## src/rtl/mem_stage_dcache.sv

```systemverilog
// Memory-access stage with a direct-mapped, write-through, no-write-allocate data cache.
// Optional macro DCACHE_STATS_EN adds saturating hit_count/miss_count outputs.
module mem_stage_dcache #(
    parameter int DATA_WIDTH = 32,
    parameter int ADDR_WIDTH = 32,
    parameter int INDEX_BITS = 6
) (
    input  logic                  clk,
    input  logic                  rst_n,
    input  logic                  valid_m,
    input  logic                  MemRead_m,
    input  logic                  MemWrite_m,
    input  logic [2:0]            funct3_m,
    input  logic [ADDR_WIDTH-1:0] ALUResult_m,
    input  logic [DATA_WIDTH-1:0] WriteData_m,
    output logic [DATA_WIDTH-1:0] ReadData_m,
    output logic                  valid_out,
    output logic                  stall_m,
    output logic                  mem_req,
    output logic                  mem_we,
    output logic [ADDR_WIDTH-1:0] mem_addr,
    output logic [DATA_WIDTH-1:0] mem_wdata,
    output logic [3:0]            mem_wstrb,
    input  logic                  mem_ack,
`ifdef DCACHE_STATS_EN
    input  logic [DATA_WIDTH-1:0] mem_rdata,
    output logic [31:0]           hit_count,
    output logic [31:0]           miss_count
`else
    input  logic [DATA_WIDTH-1:0] mem_rdata
`endif
);

    localparam int LINES    = 1 << INDEX_BITS;
    localparam int TAG_BITS = ADDR_WIDTH - INDEX_BITS - 2;

    typedef enum logic [1:0] {IDLE, RD_MISS, WR_THRU, DONE} state_e;

    state_e                  state_q, state_d;
    logic [LINES-1:0]        valid_q;
    logic [TAG_BITS-1:0]     tag_q  [LINES];
    logic [DATA_WIDTH-1:0]   data_q [LINES];
    logic [DATA_WIDTH-1:0]   resp_q;
    logic                    wr_hit_q, wr_hit_d;
    logic                    mem_req_q, mem_req_d;
    logic                    mem_we_q, mem_we_d;
    logic [ADDR_WIDTH-1:0]   mem_addr_q, mem_addr_d;
    logic [DATA_WIDTH-1:0]   mem_wdata_q, mem_wdata_d;
    logic [3:0]              mem_wstrb_q, mem_wstrb_d;

    logic [INDEX_BITS-1:0]   index, mem_idx;
    logic [TAG_BITS-1:0]     tag, mem_tag;
    logic                    hit;
    logic                    stall, fill, merge;
    logic [DATA_WIDTH-1:0]   rdata, merged;
    logic [DATA_WIDTH-1:0]   st_wdata;
    logic [3:0]              st_wstrb;

    function automatic logic [31:0] load_fmt(input logic [31:0] w, input logic [2:0] f3,
                                             input logic [1:0] off);
        logic [7:0]  b;
        logic [15:0] h;
        b = w[{off, 3'b000} +: 8];
        h = off[1] ? w[31:16] : w[15:0];
        case (f3)
            3'b000:  return {{24{b[7]}}, b};
            3'b001:  return {{16{h[15]}}, h};
            3'b100:  return {24'h0, b};
            3'b101:  return {16'h0, h};
            default: return w;
        endcase
    endfunction

    assign index   = ALUResult_m[INDEX_BITS+1:2];
    assign tag     = ALUResult_m[ADDR_WIDTH-1:INDEX_BITS+2];
    assign hit     = valid_q[index] && (tag_q[index] == tag);
    assign mem_idx = mem_addr_q[INDEX_BITS+1:2];
    assign mem_tag = mem_addr_q[ADDR_WIDTH-1:INDEX_BITS+2];

    always_comb begin
        st_wdata = WriteData_m;
        st_wstrb = 4'b1111;
        case (funct3_m[1:0])
            2'b00: begin
                st_wdata = {4{WriteData_m[7:0]}};
                st_wstrb = 4'b0001 << ALUResult_m[1:0];
            end
            2'b01: begin
                st_wdata = {2{WriteData_m[15:0]}};
                st_wstrb = ALUResult_m[1] ? 4'b1100 : 4'b0011;
            end
            default: ;
        endcase
    end

    // Write-hit merge targets the line latched with the request, not the live address.
    always_comb begin
        merged = data_q[mem_idx];
        for (int unsigned i = 0; i < 4; i++) begin
            if (mem_wstrb_q[i]) merged[8*i +: 8] = mem_wdata_q[8*i +: 8];
        end
    end

    always_comb begin
        state_d     = state_q;
        wr_hit_d    = wr_hit_q;
        mem_req_d   = mem_req_q;
        mem_we_d    = mem_we_q;
        mem_addr_d  = mem_addr_q;
        mem_wdata_d = mem_wdata_q;
        mem_wstrb_d = mem_wstrb_q;
        stall       = 1'b0;
        fill        = 1'b0;
        merge       = 1'b0;
        rdata       = '0;
        case (state_q)
            IDLE: begin
                if (valid_m && MemRead_m) begin
                    if (hit) begin
                        rdata = load_fmt(data_q[index], funct3_m, ALUResult_m[1:0]);
                    end else begin
                        stall       = 1'b1;
                        state_d     = RD_MISS;
                        mem_req_d   = 1'b1;
                        mem_we_d    = 1'b0;
                        mem_addr_d  = {ALUResult_m[ADDR_WIDTH-1:2], 2'b00};
                        mem_wdata_d = '0;
                        mem_wstrb_d = '0;
                    end
                end else if (valid_m && MemWrite_m) begin
                    stall       = 1'b1;
                    state_d     = WR_THRU;
                    wr_hit_d    = hit;
                    mem_req_d   = 1'b1;
                    mem_we_d    = 1'b1;
                    mem_addr_d  = {ALUResult_m[ADDR_WIDTH-1:2], 2'b00};
                    mem_wdata_d = st_wdata;
                    mem_wstrb_d = st_wstrb;
                end
            end
            RD_MISS: begin
                stall = 1'b1;
                if (mem_ack) begin
                    fill      = 1'b1;
                    mem_req_d = 1'b0;
                    state_d   = DONE;
                end
            end
            WR_THRU: begin
                stall = 1'b1;
                if (mem_ack) begin
                    merge     = wr_hit_q;
                    mem_req_d = 1'b0;
                    state_d   = DONE;
                end
            end
            DONE: begin
                if (valid_m && MemRead_m) rdata = load_fmt(resp_q, funct3_m, ALUResult_m[1:0]);
                state_d = IDLE;
            end
            default: state_d = IDLE;
        endcase
    end

    always_ff @(posedge clk or negedge rst_n) begin
        if (!rst_n) begin
            state_q     <= IDLE;
            valid_q     <= '0;
            resp_q      <= '0;
            wr_hit_q    <= 1'b0;
            mem_req_q   <= 1'b0;
            mem_we_q    <= 1'b0;
            mem_addr_q  <= '0;
            mem_wdata_q <= '0;
            mem_wstrb_q <= '0;
        end else begin
            state_q     <= state_d;
            wr_hit_q    <= wr_hit_d;
            mem_req_q   <= mem_req_d;
            mem_we_q    <= mem_we_d;
            mem_addr_q  <= mem_addr_d;
            mem_wdata_q <= mem_wdata_d;
            mem_wstrb_q <= mem_wstrb_d;
            if (fill) begin
                valid_q[mem_idx] <= 1'b1;
                resp_q           <= mem_rdata;
            end
        end
    end

    always_ff @(posedge clk) begin
        if (fill) begin
            data_q[mem_idx] <= mem_rdata;
            tag_q[mem_idx]  <= mem_tag;
        end else if (merge) begin
            data_q[mem_idx] <= merged;
        end
    end

`ifdef DCACHE_STATS_EN
    logic [31:0] hit_cnt_q, miss_cnt_q;
    logic        hit_evt, miss_evt;

    assign hit_evt  = (state_q == IDLE) && valid_m && MemRead_m && hit;
    assign miss_evt = (state_q == IDLE) && valid_m && MemRead_m && !hit;

    always_ff @(posedge clk or negedge rst_n) begin
        if (!rst_n) begin
            hit_cnt_q  <= '0;
            miss_cnt_q <= '0;
        end else begin
            if (hit_evt && (hit_cnt_q != '1))   hit_cnt_q  <= hit_cnt_q + 32'd1;
            if (miss_evt && (miss_cnt_q != '1)) miss_cnt_q <= miss_cnt_q + 32'd1;
        end
    end

    assign hit_count  = hit_cnt_q;
    assign miss_count = miss_cnt_q;
`endif

    // Reset forces the handshake outputs low immediately, even with a request held upstream.
    assign stall_m    = rst_n & stall;
    assign valid_out  = rst_n & valid_m & ~stall;
    assign ReadData_m = rdata;
    assign mem_req    = mem_req_q;
    assign mem_we     = mem_we_q;
    assign mem_addr   = mem_addr_q;
    assign mem_wdata  = mem_wdata_q;
    assign mem_wstrb  = mem_wstrb_q;

endmodule

```

## config.mk

```make
export PLATFORM = asap7
export DESIGN_NAME = mem_stage_dcache
export DESIGN_NICKNAME = d
export VERILOG_FILES = /design/src/rtl/mem_stage_dcache.sv
export SDC_FILE = /design/constraint.sdc
export NUM_CORES = 2
export LEC_CHECK = 0
export BUFFER_PORTS_ARGS = -buffer_cell BUFx2_ASAP7_75t_R
export CORE_AREA = 1 1 60.5 66.6
export CORNER = WC
export DETAILED_ROUTE_END_ITERATION = 8
export DIE_AREA = 0 0 61.5 67.6
export PLACE_DENSITY_LB_ADDON = 0.12
export SLEW_MARGIN = 5
export SYNTH_ARGS = -nofsm -noshare
export SYNTH_HDL_FRONTEND = slang
export SYNTH_SLANG_ARGS = --single-unit
```

## constraint.sdc

```tcl
# times in ps, capacitances in fF
create_clock -name clk -period 2240 [get_ports clk]
set_input_delay 448 -clock clk [delete_from_list [all_inputs] [get_ports clk]]
set_output_delay 448 -clock clk [all_outputs]
set_load 3 [all_outputs]
```

==> results.cfg <==
[outcome]
status = finished, final reports clean

[timing]
period_needed_ps = 2069
rsz0062_at_grt = no
fmax_mhz = 483.3
finalCritPeriodShare_pct = 92.37
skew_ps = 20.32
setup_viol = 0
final_max_slew_viol_count = 0
worstMarginPinSlew_ps = 304.9
max_slew_margin_pct = 4.733
final_hold_viol_count = 0
holdWs_ps = 77.51
finalSetupTns_ps = 0

[place]
routabilityCongestion = 0.6198
io_buffers = 206
dp.cells = 20051
dp_hpwl_um = 43440

[global_route]
gr-usage-m3_pct = 40.05
grt_pass1_vias = 158058
grt_pass1_wl_um = 98610
grt.busiest_layer = M2
m2_usage_pct = 43.61
grt_usage_pct = 19.17
grtUsagem4_pct = 5.709
grt_overflow = 0
grt_max_degree = 89

[floorplan]
fp.coreArea_mm2 = 0.003885
die_h_um = 67.60
start_util_pct = 67.77
die-width_um = 61.50
rows = 242
die-area_mm2 = 0.004157
pin_count = 209

[synthesis]
ys_seq_elements = 3751
syn-cell-area_mm2 = 0.002633
synth_ff_type = DFFHQNx1
async_flop_share_pct = 4.452
ys_seq_area_share_pct = 42.10
yosysWarnings = 1
synth_cells = 20671
yosys.cell_types.count = 49
synth.avg_cell_area_um2 = 0.1274

[drt]
drc = 0
drt-initial-drc-count = 4902
finalWirelength_um = 69470
firstDrtPassIters = 6
wire_per_inst_um = 3.401
ant_nets = 0
viasPerCell = 9.186
vias = 187632

[critical_path]
critPathLaunchType = input port
timing.reg2reg.setup_slack_ps = 1269
reg2reg_from = mem_addr[5]$_DFFE_PN0P_
worstRegToRegCells = 7
arrival_ps = 1621
r2r-end = data_q[16][11]$_DFFE_PP_
required_ps = 1792
crit_type = input port to primary output
crit_path_end = valid_out
endpoint_kind = primary output
cp_max_fo = 43
setup.worst_path.start = ALUResult_m[2]

[pwr]
p_leak_nw = 31430
peakVddDrop_uv = 1947
power_density_mw_per_mm2 = 2153

[clock_network]
clk_pin_slew_ps = 23
numCtsBuffers = 201
clk_latency_ps = 183
cts_tree = done
root_buffer = BUFx16f
cts.repair.resized = 0
cts.sinks = 3751
cts_setup_buffers = 0
cts.htree.levels = 4
postCtsHoldBufs = 0
cts_buffer_depth = 4

[cells_and_area]
antenna_cells = 0
syn2layout_area_growth_pct = 1.507
drive_gt1_share_pct = 36.34
layout.cells.non_filler = 20425
fin_nets = 19635
post-route-util_pct = 68.79

[job]
maxCapViolCount = 0

[min_path]
min_path_type = flop to flop
==> how the worst min path moves through the flow <==
stage | startpoint | to | slack (ps) | cells past startpoint
floorplan | data_q[23][7]$_DFFE_PP_ | data_q[23][7]$_DFFE_PP_ | 74 | 1
global placement | data_q[23][7]$_DFFE_PP_ | data_q[23][7]$_DFFE_PP_ | 77 | 1
detailed placement | data_q[23][7]$_DFFE_PP_ | data_q[23][7]$_DFFE_PP_ | 78 | 1
CTS | data_q[23][7]$_DFFE_PP_ | data_q[23][7]$_DFFE_PP_ | 79 | 1
global route | data_q[23][7]$_DFFE_PP_ | data_q[23][7]$_DFFE_PP_ | 81 | 1
finish | data_q[23][7]$_DFFE_PP_ | data_q[23][7]$_DFFE_PP_ | 78 | 1
==> layout make-up <==
cell class / count / area [µm²]
flip-flops and latches: 3751 / 1108
clock inverters: 32 / 3.572
well taps: 728 / 21.23
tie cells: 169 / 7.392
clock buffers: 338 / 109.7
fillers: 20285 / 1212
repair buffers: 637 / 57.31
inverters: 1200 / 53.61
multi-input cells: 13570 / 1311
==> layout by cell type (no fill, tap or decap), types with 167 or more instances in the layout <==
cell | Yosys | routed
AND2x2 | 719 | 719
AND3x1 | 198 | 198
AO21x1 | 1680 | 1648
BUFx2 | 1963 | 416
BUFx24 | 0 | 206
DFFASRHQNx1 | 167 | 167
DFFHQNx1 | 3584 | 3584
INVx1 | 1197 | 1169
NAND2x1 | 4268 | 4268
OA211x2 | 1338 | 1338
OA21x2 | 3762 | 3762
OAI21x1 | 219 | 219
OR2x2 | 177 | 177
OR3x1 | 655 | 655
TIEHIx1 | 1 | 167
==> registers in the layout (all words and copies together) (netlist names) <==
| name | cells |
|---|---|
| state_q | 2 |
| mem_req | 1 |
| mem_we | 1 |
| mem_wstrb | 4 |
| data_q | 2048 |
| mem_wdata | 32 |
| tag_q | 1536 |
| valid_q | 64 |
| mem_addr | 30 |
| wr_hit_q | 1 |
| resp_q | 32 |
==> kinds of logic (layout without fill, tap and decap cells) <==
| family | Yosys count | in the layout | share of synthesized area (%) |
|---|---|---|---|
| flip-flops | 3751 | 3751 | 42.10 |
| AO/OA/AOI/OAI | 7311 | 7311 | 28.83 |
| other | 2 | 169 | 0.003323 |
| AND/OR/NAND/NOR | 6238 | 6238 | 20.82 |
| XOR/XNOR | 21 | 21 | 0.1285 |
| buffers and inverters | 3348 | 2207 | 8.111 |
==> critical path, stage by stage <==
cell and delay [ps]:
BUFx8 53, BUFx5 100, BUFx2 137, NAND2x1 28, OA211x2 66, OA21x2 39, OR4x1 54, OA211x2 58
OR3x1 61, OA211x2 67, XNOR2x2 44, AND5x1 72, AND4x1 92, OA21x2 130, AND4x1 72, BUFx2 38
==> Yosys cell counts (85+ instances only) <==
cell         number  area [µm²]
AND2x2          719       62.90
NAND2x1        4268       373.4
AO21x1         1680       147.0
DFFHQNx1       3584        1045
OR3x1           655       57.30
BUFx3           153       13.38
OR2x2           177       15.48
BUFx2          1963       143.1
INVx1          1197       52.36
AND3x1          198       17.32
OAI21x1         219       25.54
DFFASRHQNx1     167       63.31
OR4x1           102       10.41
OA211x2        1338       156.1
OA21x2         3762       383.9
NOR2x1           85       7.436
==> report_power, final <==
group          switching (mW)  internal, mW
registers               0.272          2.33
clock network           0.554         0.856
logic                   0.796         0.913
==> layer usage <==
metal | up-vias | wire (µm)
M7 | - | 1
M6 | 4 | 88
M5 | 59 | 2518
M4 | 1457 | 11030
M3 | 15358 | 34080
M2 | 104170 | 21750
M1 | 66584 | -
==> through the flow <==
step | setup WS [ps] | power (mW) | area, µm²
6_report | 170.9 | 5.754 | 2672
5_1_grt | 178.9 | 5.870 | 2672
3_3_place_gp | 224.2 | 4.334 | 2557
2_1_floorplan | 629.9 | 4.118 | 2640
3_5_place_dp | 215.7 | 4.351 | 2558
4_1_cts | 214.2 | 5.718 | 2671
Note: power is estimated with default switching activity, not from simulation.
